### src/rtl/cordic_scheduler.sv
// Round-robin scheduler sharing one cordic_top among N_REQ requesters.
// One job in flight at a time; a response is returned per job, tagged with the requester index.
module cordic_scheduler #(
  parameter int N_REQ   = 4,
  parameter int TIMEOUT = 255
) (
  input  logic                 clk,
  input  logic                 rst,
  input  logic [N_REQ-1:0]     req_valid,
  input  logic [32*N_REQ-1:0]  req_angle,
  output logic [N_REQ-1:0]     req_ready,
  output logic                 resp_valid,
  input  logic                 resp_ready,
  output logic [2:0]           resp_id,
  output logic [31:0]          resp_sin,
  output logic [31:0]          resp_cos,
  output logic                 resp_err,
  output logic                 cor_valid,
  output logic [31:0]          cor_angle,
  input  logic [31:0]          cor_sin,
  input  logic [31:0]          cor_cos,
  input  logic                 cor_done,
  output logic                 busy
);

  localparam int          PW      = (N_REQ > 1) ? $clog2(N_REQ) : 1;
  localparam logic [15:0] TO_LAST = 16'(TIMEOUT - 1);
  localparam logic [31:0] QNAN    = 32'h7FC0_0000;

  typedef enum logic [1:0] {
    IDLE  = 2'd0,
    ISSUE = 2'd1,
    WAIT  = 2'd2,
    RESP  = 2'd3
  } state_t;

  state_t        state;
  logic [PW-1:0] rr_ptr;
  logic [PW-1:0] win_idx;
  logic [PW-1:0] cand;
  logic [PW-1:0] ptr_next;
  logic          win_found;
  logic [2:0]    id_reg;
  logic [15:0]   wait_cnt;
  logic [31:0]   angle_arr [N_REQ];

  for (genvar g = 0; g < N_REQ; g++) begin : g_angle
    assign angle_arr[g] = req_angle[32*g +: 32];
  end

  // First valid requester at or after rr_ptr, wrapping.
  always_comb begin
    win_found = 1'b0;
    win_idx   = '0;
    cand      = '0;
    for (int unsigned i = 0; i < N_REQ; i++) begin
      cand = PW'((32'(rr_ptr) + i) % 32'(N_REQ));
      if (!win_found && req_valid[cand]) begin
        win_found = 1'b1;
        win_idx   = cand;
      end
    end
  end

  assign ptr_next = (win_idx == PW'(N_REQ - 1)) ? '0 : win_idx + 1'b1;

  always_comb begin
    req_ready = '0;
    if (state == IDLE && win_found) req_ready[win_idx] = 1'b1;
  end

  always_ff @(posedge clk or posedge rst) begin
    if (rst) begin
      state      <= IDLE;
      rr_ptr     <= '0;
      id_reg     <= '0;
      wait_cnt   <= '0;
      cor_valid  <= 1'b0;
      cor_angle  <= '0;
      resp_valid <= 1'b0;
      resp_id    <= '0;
      resp_sin   <= '0;
      resp_cos   <= '0;
      resp_err   <= 1'b0;
      busy       <= 1'b0;
    end else begin
      case (state)
        IDLE: begin
          if (win_found) begin
            cor_angle <= angle_arr[win_idx];
            id_reg    <= 3'(win_idx);
            rr_ptr    <= ptr_next;
            cor_valid <= 1'b1;
            busy      <= 1'b1;
            state     <= ISSUE;
          end
        end
        ISSUE: begin
          cor_valid <= 1'b0;
          wait_cnt  <= '0;
          state     <= WAIT;
        end
        WAIT: begin
          wait_cnt <= wait_cnt + 1'b1;
          // done takes priority over a timeout landing on the same cycle
          if (cor_done) begin
            resp_sin   <= cor_sin;
            resp_cos   <= cor_cos;
            resp_err   <= 1'b0;
            resp_id    <= id_reg;
            resp_valid <= 1'b1;
            state      <= RESP;
          end else if (wait_cnt == TO_LAST) begin
            resp_sin   <= QNAN;
            resp_cos   <= QNAN;
            resp_err   <= 1'b1;
            resp_id    <= id_reg;
            resp_valid <= 1'b1;
            state      <= RESP;
          end
        end
        RESP: begin
          if (resp_ready) begin
            resp_valid <= 1'b0;
            busy       <= 1'b0;
            state      <= IDLE;
          end
        end
        default: state <= IDLE;
      endcase
    end
  end

endmodule

### config.mk
export PLATFORM = asap7
export DESIGN_NAME = cordic_scheduler
export DESIGN_NICKNAME = d
export VERILOG_FILES = /design/src/rtl/cordic_scheduler.sv
export SDC_FILE = /design/constraint.sdc
export NUM_CORES = 1
export LEC_CHECK = 0
export ABC_CLOCK_PERIOD_IN_PS = 406
export BUFFER_PORTS_ARGS = -buffer_cell BUFx2_ASAP7_75t_R
export CORE_MARGIN = 1
export CORE_UTILIZATION = 51
export CORNER = TC
export DETAILED_ROUTE_END_ITERATION = 12
export PLACE_DENSITY = 0.85
export SLEW_MARGIN = 15
export SYNTH_ARGS = -nofsm -noshare
export SYNTH_HDL_FRONTEND = slang
export SYNTH_SLANG_ARGS = --single-unit
### constraint.sdc
# times in ps, capacitances in fF
create_clock -name clk -period 406 [get_ports clk]
set_input_delay 40.6 -clock clk [delete_from_list [all_inputs] [get_ports clk]]
set_output_delay 40.6 -clock clk [all_outputs]
set_load 5 [all_outputs]
* After elaboration in Yosys (flattened, before gate mapping)
Index checks and enable logic that the tools add are counted.
** Operators by class
- Equality and inequality tests :: 8
- Reduce and logical (&&, ||, !) cells :: 20
- Bitwise operators :: 1
- Add/sub/neg operators :: 5
- Multiplexer cells :: 42
- $lt $le $gt $ge :: 7
** Operators with widths (count)
- 2-to-1 mux 32 bit :: 5
- binary-select mux 32 bit (select 2 bit) :: 1
- case mux 16 bit (2 select lines) :: 1
- 2-to-1 mux 2 bit :: 9
- adder 16 x 1 -> 16 bit (second input constant) :: 1
- == test 16 x 8 -> 1 bit (second input constant) :: 1
- less-than comparator 2 x 3 -> 1 bit (second input constant) :: 5
- 2-to-1 mux 1 bit :: 14
- nonzero test 2 bit :: 5
- AND reduction 3 bit :: 3
- binary-select mux 1 bit (select 2 bit) :: 4
- case mux 2 bit (4 select lines) :: 1
- == test 2 bit (second input constant) :: 3
- 2-to-1 mux 3 bit :: 2
- case mux 1 bit (2 select lines) :: 3
- AND reduction 2 bit :: 3
- logical AND 1 bit :: 5
- adder 2 x 1 -> 2 bit (second input constant) :: 2
- adder 2 bit (second input constant) :: 2
- 2-to-1 mux 4 bit :: 1
- != test 2 bit (second input constant) :: 2
- greater-or-equal comparator 3 bit (second input constant) :: 1
- zero test 1 bit :: 3
- != test 3 bit (second input constant) :: 1
- 5 further kinds :: 5
** Word-level totals
- Input port bits :: 200
- Output and inout port bits :: 107
- Word-level logic and storage cells :: 95
- Flip-flop bits (word level) :: 125

* Longest topological paths before layout
Gate-level depths: netlist (run 1).
- Depth after elaboration :: 17
- Mapped depth :: 7

* Worst setup path after synthesis (run 1)
Ideal clock, no wire load.
- Path kind :: register -> register
- From :: register wait_cnt[3]
- To :: register wait_cnt[13]
- Slack :: 117.6 ps
- Path buffers :: 0
- Arrival time :: 267.1 ps
- Clock period less this slack :: 288.4 ps
- Data required time :: 384.7 ps
- Stages on the path, launching flop included :: 6
- Cell sequence :: DFFASRHQNx1 -> OR5x1 -> OR3x1 -> OR5x1 -> OAI21x1 -> AO32x2
** Between the ends
- Longest elaborated chain between the ends :: 2
** Ends and longest elaborated chain
- start: declaration :: line 44 : logic [15:0] wait_cnt;
- start signal: assignment :: line 104 : wait_cnt <= wait_cnt + 1'b1;
- adder 16 x 1 -> 16 bit :: line 104
- case mux 16 bit (2 select lines) :: line 87 : case (state)
Every way passes these cells.
A chain may end at the register's enable or synchronous reset.

* Final worst setup path (run 1)
- From :: register rr_ptr[1]
- To :: output req_ready[3]
** Between the ends
- Longest elaborated chain between the ends :: 17
** Ends and longest elaborated chain
- start: declaration :: line 38 : logic [PW-1:0] rr_ptr;
- start signal: assignment :: line 92 : rr_ptr <= ptr_next;
- branches (longest 16 deep; another with less-than comparator 2 x 3 -> 1 bit)
- 2-to-1 mux 4 bit (*) :: line 69 : if (state == IDLE && win_found) req_ready[win_idx] = 1'b1;
- end: declaration :: line 11 : output logic [N_REQ-1:0] req_ready,
Mark *: on every way between the ends. The select of a mux whose other input is x is not followed.

==> flow_summary.yaml, run 1 <==
status:
  status: "completed"
detailed_routing:
  wl_per_cell_microns: 2.432
  vias: 10110
  ant_nets: 0
  firstDrtPassIters: 4
  drc: 0
  via_per_inst: 7.319
  drt-initial-drc-count: 370
  wl_mm: 3.359
worst_setup_path:
  critical_path_class: "reg2out"
  cpMaxStageDelayCell: "DFFASRHQNx1"
  worstPathMaxFanout: 23
  reg2reg_to: "cor_angle[8]"
  required_ps: 365
  crit_arrival_ps: 348
  regToRegStartpoint: "rr_ptr[1]"
  path_cells: "INVx2 -> AO21x1 -> OA211x2 -> AND2x2 -> BUFx2"
  endpoint_kind: "output port"
  start_kind: "register"
  rr_worst_depth: 6
  critPathMaxStageDelay_ps: 80
  ff2ff_setup_slack_ps: 80
  path_buf_inv: 2
  crit_family: "compound AO/OA/AOI/OAI gates"
grt:
  first_global_vias: 9272
  grt_max_degree: 50
  grt_usage: 0.1534
  grt_pass1_wl_mm: 5.032
  globalRouteOverflowTotal: 0
yosys:
  seq_area_frac_synth: 0.4667
  synth_area_sq_um: 100.7
  synthArstFlopShare: 1.000
  yosysWarnings: 1
  postSynthCellCount: 705
  ys_ff_latch: 124
  dominantRegCellSynth: "DFFASRHQNx1"
  avgSynthCellArea_sq_um: 0.1429
  synth_cell_types: 34
power:
  p_switching_mw: 1.023
  cellLeakagePower_nw: 102.4
  power_frac_clock: 0.165
  p_int_mw: 1.311
  swShare: 0.4384
  combinationalPowerShare: 0.544
  powerDensity_nw_per_um2: 16070
  finalPower_mw: 2.334
  p_seq_frac: 0.290
  ir_drop_uv: 5462
cells_and_area:
  top_regs: "cor_angle x32, resp_cos x32, resp_sin x32"
  drive_above_1_share: 0.5278
  area_growth_pct: 44.19
  finalNetCount: 1466
  diodes: 0
hold_path:
  hold_end: "cor_angle[31]"
  holdPathStages: 3
  hold_start: "req_angle[127]"
  hold_path_class: "in2reg"
timing:
  whs_ps: 4.003
  setup_viol: 0
  worstMarginPinSlew_ps: 163.0
  slew_viol_final: 0
  max_freq_ghz: 2.573
  min_period_over_period: 0.9573
  fin_tns_setup_ps: 0
  relSlewSlack: 0.4905
  hold_viol: 0
  skew_ps: 5.639
  min_period_ps: 388.7
  rsz0062_at_grt: "no"
clock_tree:
  cts_made_buffers: 17
  clk_latency_ps: 84
  cts_tree: "built"
  clk_pin_slew_ps: 16
  clockBufferDepth: 2
  h-tree-depth: 4
  cts_sinks: 124
  cts_root_buf: "BUFx4"
floorplan:
  rows: 51
  die_x_microns: 16.05
  ios: 307
  dieArea_sq_um: 257.7
  core_sq_um: 192.6
  fp.dieH_microns: 16.05
  start_util: 0.5230
placed_design:
  gp_congestion: 0.5740
  io_buffers: 305
  dp_hpwl_mm: 2.011
flow_run:
  maxCapViolCount: 0
==> cells in the final DEF, fill, tap and decap left out, types with 7 or more instances in the layout <==
master	synthesis	final
AND3x1	24	24
AO21x1	31	31
AO221x1	23	23
AO32x1	49	49
AOI22x1	18	18
BUFx10	0	18
BUFx2	53	461
BUFx3	7	19
DFFASRHQNx1	124	124
INVx1	151	150
NAND2x1	14	14
NOR2x1	7	7
OA211x2	73	73
OA21x2	41	41
OA22x2	22	22
OA31x2	10	10
OAI21x1	9	9
OR3x1	12	12
TIEHIx1	1	124
==> power by group through the flow <==
stage / clock network, mW / registers, mW / logic, mW
final: 0.386 / 0.678 / 1.27
after global routing: 0.397 / 0.685 / 1.31
after CTS: 0.383 / 0.673 / 1.23
after detailed placement: 0 / 0.681 / 1.19
after global placement: 0 / 0.676 / 1.18
after floorplan: 0 / 0.662 / 0.958
==> kinds of logic after synthesis <==
family,synth area share
other,0.0008686
flip-flops,0.4667
buffers and inverters,0.1170
AO/OA/AOI/OAI,0.3434
XOR/XNOR,0.001592
AND/OR/NAND/NOR,0.07050
==> through the flow <==
| step | utilization | instance area, sq um | worst slack [ps] | instances |
|---|---|---|---|---|
| 2_1_floorplan | - | 106.1 | 32.20 | 828 |
| 3_3_place_gp | 0.6649 | 128.1 | 100.7 | 1190 |
| 3_5_place_dp | 0.6649 | 128.1 | 93.09 | 1190 |
| 4_1_cts | 0.7479 | 144.0 | 10.23 | 1366 |
| 5_1_grt | 0.7541 | 145.2 | 5.117 | 1381 |
| 6_report | 0.7541 | 145.2 | 17.34 | 1381 |
==> final cells by class <==
type,count,area (sq um)
Clock inverter,13,1.706
Tie cell,125,5.468
Tap cell,102,2.974
Sequential cell,124,47.01
Fill cell,829,47.36
Clock buffer,19,3.776
Multi-Input combinational cell,362,41.84
Inverter,153,6.751
Timing Repair Buffer,483,35.71
==> worst max-delay path by stage <==
stage               cells after the start      start  slack [ps]            end
CTS                                     5  rr_ptr[1]          10   req_ready[3]
detailed placement                      5  rr_ptr[0]          93   cor_angle[9]
global placement                        5  rr_ptr[0]         101  cor_angle[22]
global route                            5  rr_ptr[1]           5   req_ready[3]
finish                                  5  rr_ptr[1]          17   req_ready[3]
floorplan                               1        rst          32           busy
==> worst reg2reg max path, stage delays in order (launching register included) <==
cell         delay [ps]
DFFASRHQNx1          82
OA211x2              45
OAI21x1              56
BUFx3                44
AND3x1               31
OA31x2               30
BUFx2                19
==> synth_stat cells, types with 2 or more instances <==
cell type	count	area [sq um]
AND3x1	24	2.100
NOR2x1	7	0.6124
AO32x1	49	5.715
NAND2x1	14	1.225
OR2x2	4	0.3499
AND2x2	4	0.3499
BUFx3	7	0.6124
OR4x1	4	0.4082
OA211x2	73	8.515
BUFx2	53	3.864
OR3x1	12	1.050
DFFASRHQNx1	124	47.01
OAI21x1	9	1.050
AOI21x1	4	0.4666
INVx1	151	6.605
OA31x2	10	2.187
NAND3x1	2	0.3208
AO21x1	31	2.712
OA22x2	22	3.208
AOI22x1	18	2.624
OR5x1	4	0.4666
OA21x2	41	4.184
INVx2	2	0.1166
BUFx6f	4	0.5832
AO221x1	23	3.353
==> layer usage <==
layer | global-route usage | vias up | wire length [microns]
M1 | - | 3523 | -
M2 | 0.2998 | 5150 | 914
M3 | 0.3216 | 1233 | 1677
M4 | 0.07289 | 198 | 568
M5 | 0.05713 | 4 | 197
M6 | 0 | 0 | 1
M7 | 0 | - | 0
==> timing repair <==
item                                    4_1_cts  5_1_grt
setup buffers                                 0        3
gates resized for setup                       0        0
hold buffers                                144       12
hold endpoints to repair                    122       12
endpoints found under the setup margin        0        2
(Power assumes the default switching activity.)
==> run 2, diff against run 1 <==
--- a/config.mk
+++ b/config.mk
@@ -5,13 +5,13 @@
 export SDC_FILE = /design/constraint.sdc
 export NUM_CORES = 1
 export LEC_CHECK = 0
-export ABC_CLOCK_PERIOD_IN_PS = 406
+export ABC_CLOCK_PERIOD_IN_PS = 460
 export BUFFER_PORTS_ARGS = -buffer_cell BUFx2_ASAP7_75t_R
 export CORE_MARGIN = 1
-export CORE_UTILIZATION = 51
+export CORE_UTILIZATION = 55
 export CORNER = TC
 export DETAILED_ROUTE_END_ITERATION = 12
-export PLACE_DENSITY = 0.85
+export PLACE_DENSITY = 0.9
 export SLEW_MARGIN = 15
 export SYNTH_ARGS = -nofsm -noshare
 export SYNTH_HDL_FRONTEND = slang
==> constraint.sdc (replaced) <==
# times in ps, capacitances in fF
create_clock -name clk -period 460 [get_ports clk]
set_input_delay 46 -clock clk [delete_from_list [all_inputs] [get_ports clk]]
set_output_delay 46 -clock clk [all_outputs]
set_load 5 [all_outputs]
==> run 2 against run 1 <==
Sequential share of layout area up 1.2 points. Utilization up 3.1 points. Largest cell class unchanged. Final cell count down 5.4%. Flip-flop and latch count unchanged. Cell area down 3.5%. Register-to-register slack better by 40 ps. Worst hold slack worse by 1.6 ps. Sequential power down 11%. First-iteration DRC count down 0.27%. Clock power down 9.8%. Largest power group unchanged. Combinational power down 14%. Clock-buffer cell count up 1.
==> flow_summary.yaml, run 2 (synthesis results as in run 1) <==
power:
  cellLeakagePower_nw: 97.17
  p_int_mw: 1.143
  p_switching_mw: 0.8975
  swShare: 0.4398
  combinationalPowerShare: 0.533
  p_seq_frac: 0.297
  power_frac_clock: 0.170
  ir_drop_uv: 5235
  powerDensity_nw_per_um2: 14560
cells_and_area:
  final_cell_mix: "BUFx2 (400), INVx1 (150), DFFASRHQNx1 (124), TIEHIx1 (124), OA211x2 (73)"
  diodes: 0
  finalNetCount: 1396
  nFillCells: 724
  area_growth_pct: 39.17
  top_regs: "cor_angle x32, resp_cos x32, resp_sin x32"
  final_common_cell: "BUFx2"
  layout.cells.non_filler: 1307
  drive_above_1_share: 0.5004
timing:
  fin_tns_setup_ps: 0
  max_freq_ghz: 2.451
  skew_ps: 6.609
  worstMarginPinSlew_ps: 253.6
  min_period_ps: 408.0
  relSlewSlack: 0.2074
  hold_viol: 0
  layout_setup_ws_ps: 52.02
  slew_viol_final: 0
  min_period_over_period: 0.8869
  rsz0062_at_grt: "no"
  setup_viol: 0
placed_design:
  place_ws_ps: 98.41
  gp_congestion: 0.5964
  io_buffers: 305
  placed_cells: 1180
  dp_hpwl_mm: 1.972
detailed_routing:
  firstDrtPassIters: 6
  wl_mm: 3.230
  ant_nets: 0
  via_per_inst: 7.585
  drc: 0
  drt-initial-drc-count: 369
  m4_length_microns: 613
  wl_m3_mm: 1.599
  wl_per_cell_microns: 2.471
  vias: 9914
  wl_m2_microns: 829
clock_tree:
  ctsHoldBuffers: 88
  h-tree-depth: 4
  cts_tree: "built"
  clk_latency_ps: 85
  cts_made_buffers: 17
  cts_sinks: 124
  cts_resized: 0
  cts_root_buf: "BUFx4"
  clockBufferDepth: 2
  clk_pin_slew_ps: 16
  post_cts.repair.setup_buffers: 0
worst_setup_path:
  endpoint_kind: "output port"
  ff2ff_setup_slack_ps: 120
  start_kind: "register"
  required_ps: 414
  critical_path_class: "reg2out"
  worstPathMaxFanout: 23
  crit_arrival_ps: 362
grt:
  first_global_vias: 8972
  grt_max_degree: 72
  grt_usage: 0.1563
  globalRouteOverflowTotal: 0
  grt_pass1_wl_mm: 4.819
flow_run:
  maxCapViolCount: 0
floorplan:
  rows: 49
  die_x_microns: 15.53
  ios: 307
  dieArea_sq_um: 241.2
  fp.dieH_microns: 15.53
  start_util: 0.5639
  core_sq_um: 178.6
status:
  status: "completed"
hold_path:
  hold_path_class: "in2reg"
-- run 2: cell count changes in the layout (fill, tap and decap cells not counted), sizes merged --
cell,before,now
CKINVDC,2,3
INV,164,162
BUF,502,433
-- run 2: area by class of cell --
type	instances	area [sq um]	share of cell area
Clock buffer	20	3.951	0.02819
Clock inverter	12	1.881	0.01342
Inverter	153	6.751	0.04816
Multi-Input combinational cell	362	41.84	0.2985
Sequential cell	124	47.01	0.3353
Tap cell	98	2.858	0.02039
Tie cell	125	5.468	0.03901
Timing Repair Buffer	413	30.41	0.2170
-- run 2: metal layers --
metal,part of all wire,vias to the layer above,GRT usage
M1,-,3383,-
M2,0.26,5022,0.3118
M3,0.50,1294,0.3232
M4,0.19,207,0.08034
M5,0.057,6,0.05257
M6,0.00031,2,0
M7,0,-,0
-- run 2: path summary, 6_finish.rpt --
path,from,to,cells past startpoint
max,rr_ptr[1],req_ready[3],5
min,cor_cos[15],resp_cos[15],3
max reg2reg,state[0],wait_cnt[4],5
min reg2reg,resp_err,resp_err,1
max in group asynchronous,rst,resp_sin[25],3
min in group asynchronous,rst,resp_sin[4],2
-- run 2: critical path, stage by stage (launching register included) --
cell and delay [ps]:
DFFASRHQNx1 88, INVx2 30, AO21x1 27, OA211x2 63, AND2x2 38, BUFx2 27
-- run 2: through the flow --
step,utilization,power [mW],hold WS [ps],area [sq um]
after global placement,0.7134,1.632,56.96,127.4
after CTS,0.7820,2.005,0.07550,139.7
after floorplan,-,1.430,50.39,106.1
final,0.7848,2.041,2.452,140.2
after detailed placement,0.7134,1.648,57.68,127.4
after global routing,0.7848,2.088,0.2786,140.2
-- run 2: power by group through the flow --
stage / Clock, mW / Combinational [mW] / Sequential (mW)
floorplan: 0 / 0.846 / 0.584
global placement: 0 / 1.03 / 0.601
detailed placement: 0 / 1.04 / 0.605
CTS: 0.346 / 1.06 / 0.598
global route: 0.358 / 1.12 / 0.611
finish: 0.348 / 1.09 / 0.605
==> run 3, diff against run 2 <==
--- a/config.mk
+++ b/config.mk
@@ -12,7 +12,7 @@
 export CORNER = TC
 export DETAILED_ROUTE_END_ITERATION = 12
 export PLACE_DENSITY = 0.9
-export SLEW_MARGIN = 15
+export SLEW_MARGIN = 20
 export SYNTH_ARGS = -nofsm -noshare
 export SYNTH_HDL_FRONTEND = slang
 export SYNTH_SLANG_ARGS = --single-unit
==> constraint.sdc (replaced) <==
# times in ps, capacitances in fF
create_clock -name clk -period 460 [get_ports clk]
set_input_delay 23 -clock clk [delete_from_list [all_inputs] [get_ports clk]]
set_output_delay 23 -clock clk [all_outputs]
set_load 5 [all_outputs]
==> run 3 against run 2 <==
Register-to-register slack worse by 39 ps. Largest cell class unchanged. Fmax is 6.5% higher. Die area stayed put. Critical endpoint unchanged. Cell area is 10% higher. Sequential power hardly changed. Worst hold slack better by 0.20 ps. Critical path depth stayed put. Wire length is 29% higher. Critical path type unchanged.
==> flow_summary.yaml, run 3 (synthesis results as in run 1) <==
status:
  status: "completed"
placed_design:
  io_buffers: 305
  gp_congestion: 0.5828
  place_ws_ps: 120.5
  dp_hpwl_mm: 1.987
power:
  power_frac_clock: 0.163
  powerDensity_nw_per_um2: 14440
  ir_drop_uv: 5506
  p_switching_mw: 0.9741
  cellLeakagePower_nw: 113.4
  swShare: 0.4364
  p_seq_frac: 0.273
  combinationalPowerShare: 0.565
  p_int_mw: 1.258
grt:
  first_global_vias: 10280
  grt_max_degree: 76
  globalRouteOverflowTotal: 0
  grt_usage: 0.1876
  grt_pass1_wl_mm: 5.642
floorplan:
  start_util: 0.5639
  fp.dieH_microns: 15.53
  rows: 49
  ios: 307
  die_x_microns: 15.53
  dieArea_sq_um: 241.2
  core_sq_um: 178.6
worst_setup_path:
  regToRegStartpoint: "wait_cnt[3]"
  critical_path_class: "reg2out"
  rr_worst_depth: 7
  reg2reg_to: "resp_sin[20]"
  worstPathMaxFanout: 23
  endpoint_kind: "output port"
  crit_arrival_ps: 360
  start_kind: "register"
  startpoint: "rr_ptr[1]"
  required_ps: 437
  crit_end: "req_ready[3]"
  ff2ff_setup_slack_ps: 81
cells_and_area:
  final_cell_mix: "BUFx2 (585), INVx1 (150), DFFASRHQNx1 (124), TIEHIx1 (124), OA211x2 (73)"
  nFillCells: 584
  top_regs: "cor_angle x32, resp_cos x32, resp_sin x32"
  final_common_cell: "BUFx2"
  drive_above_1_share: 0.5683
  diodes: 0
  area_growth_pct: 53.49
  finalNetCount: 1587
clock_tree:
  cts_tree: "built"
  h-tree-depth: 4
  cts_made_buffers: 17
  cts_sinks: 124
  clk_latency_ps: 86
  cts_root_buf: "BUFx4"
  clockBufferDepth: 2
  clk_pin_slew_ps: 17
timing:
  skew_ps: 6.220
  min_period_over_period: 0.8331
  worstMarginPinSlew_ps: 135.7
  layout_setup_ws_ps: 76.77
  rsz0062_at_grt: "no"
  min_period_ps: 383.2
  relSlewSlack: 0.5760
  slew_viol_final: 0
  setup_viol: 0
  hold_viol: 0
  max_freq_ghz: 2.609
  fin_tns_setup_ps: 0
flow_run:
  maxCapViolCount: 0
detailed_routing:
  drt-initial-drc-count: 409
  wl_m3_mm: 2.063
  wl_m2_microns: 929
  drc: 0
  vias: 11510
  m4_length_microns: 790
  firstDrtPassIters: 4
  ant_nets: 0
  wl_per_cell_microns: 2.786
  wl_mm: 4.170
  via_per_inst: 7.689
hold_path:
  hold_path_class: "in2reg"
[run 3: how the worst min path moves through the flow]
stage                         from           end  slack, ps  cells past startpoint
global placement       cor_cos[29]  resp_cos[29]         46                      3
CTS                 req_angle[100]  cor_angle[4]        -14                      3
finish               req_angle[38]  cor_angle[6]          3                      4
global route         req_angle[38]  cor_angle[6]       -0.3                      4
floorplan              cor_cos[22]  resp_cos[22]         27                      2
detailed placement     cor_cos[28]  resp_cos[28]         46                      3
[run 3: repair_timing]
| action | 4_1_cts | 5_1_grt |
|---|---|---|
| endpoints found under the setup margin | 0 | 0 |
| gates resized for setup | 0 | 0 |
| setup buffers | 0 | 0 |
| hold endpoints to repair | 175 | 65 |
| hold buffers | 243 | 37 |
[run 3: power by group through the flow]
stage / clock network (mW) / registers (mW) / logic, mW
after CTS: 0.351 / 0.591 / 1.18
after global routing: 0.372 / 0.612 / 1.29
final: 0.363 / 0.608 / 1.26
after floorplan: 0 / 0.584 / 0.846
after detailed placement: 0 / 0.597 / 1.06
after global placement: 0 / 0.593 / 1.04
[run 3: final cells by class]
| class | instances | area [sq um] | share of cell area |
|---|---|---|---|
| timing repair buffer | 604 | 45.18 | 0.2923 |
| clock buffer | 22 | 4.389 | 0.02839 |
| clock inverter | 9 | 1.094 | 0.007073 |
| sequential | 124 | 47.01 | 0.3041 |
| tie | 125 | 5.468 | 0.03537 |
| inverter | 153 | 6.751 | 0.04367 |
| tap | 98 | 2.858 | 0.01849 |
| multi-input combinational | 362 | 41.84 | 0.2707 |
[run 3: stage by stage]
stage	cells	power, mW	hold slack, ps	cell area [sq um]	utilization
after CTS	1456	2.121	-13.53	151.0	0.8452
after global routing	1497	2.271	-0.2825	154.6	0.8656
after floorplan	828	1.430	27.39	106.1	-
after detailed placement	1182	1.654	46.16	127.8	0.7153
after global placement	1182	1.638	45.82	127.8	0.7153
final	1497	2.232	2.647	154.6	0.8656
[run 3: metal layers]
| layer | global-route usage | part of all wire | up-vias |
|---|---|---|---|
| M7 | 0 | 0.0017 | - |
| M6 | 0 | 0.00096 | 4 |
| M5 | 0.1016 | 0.090 | 8 |
| M2 | 0.3392 | 0.22 | 5679 |
| M1 | - | - | 3764 |
| M4 | 0.08374 | 0.19 | 327 |
| M3 | 0.3973 | 0.49 | 1729 |
[run 3: critical path, stage by stage, from the launching register on]
cell         delay [ps]
DFFASRHQNx1          86
INVx2                30
AO21x1               27
OA211x2              63
AND2x2               37
BUFx2                27
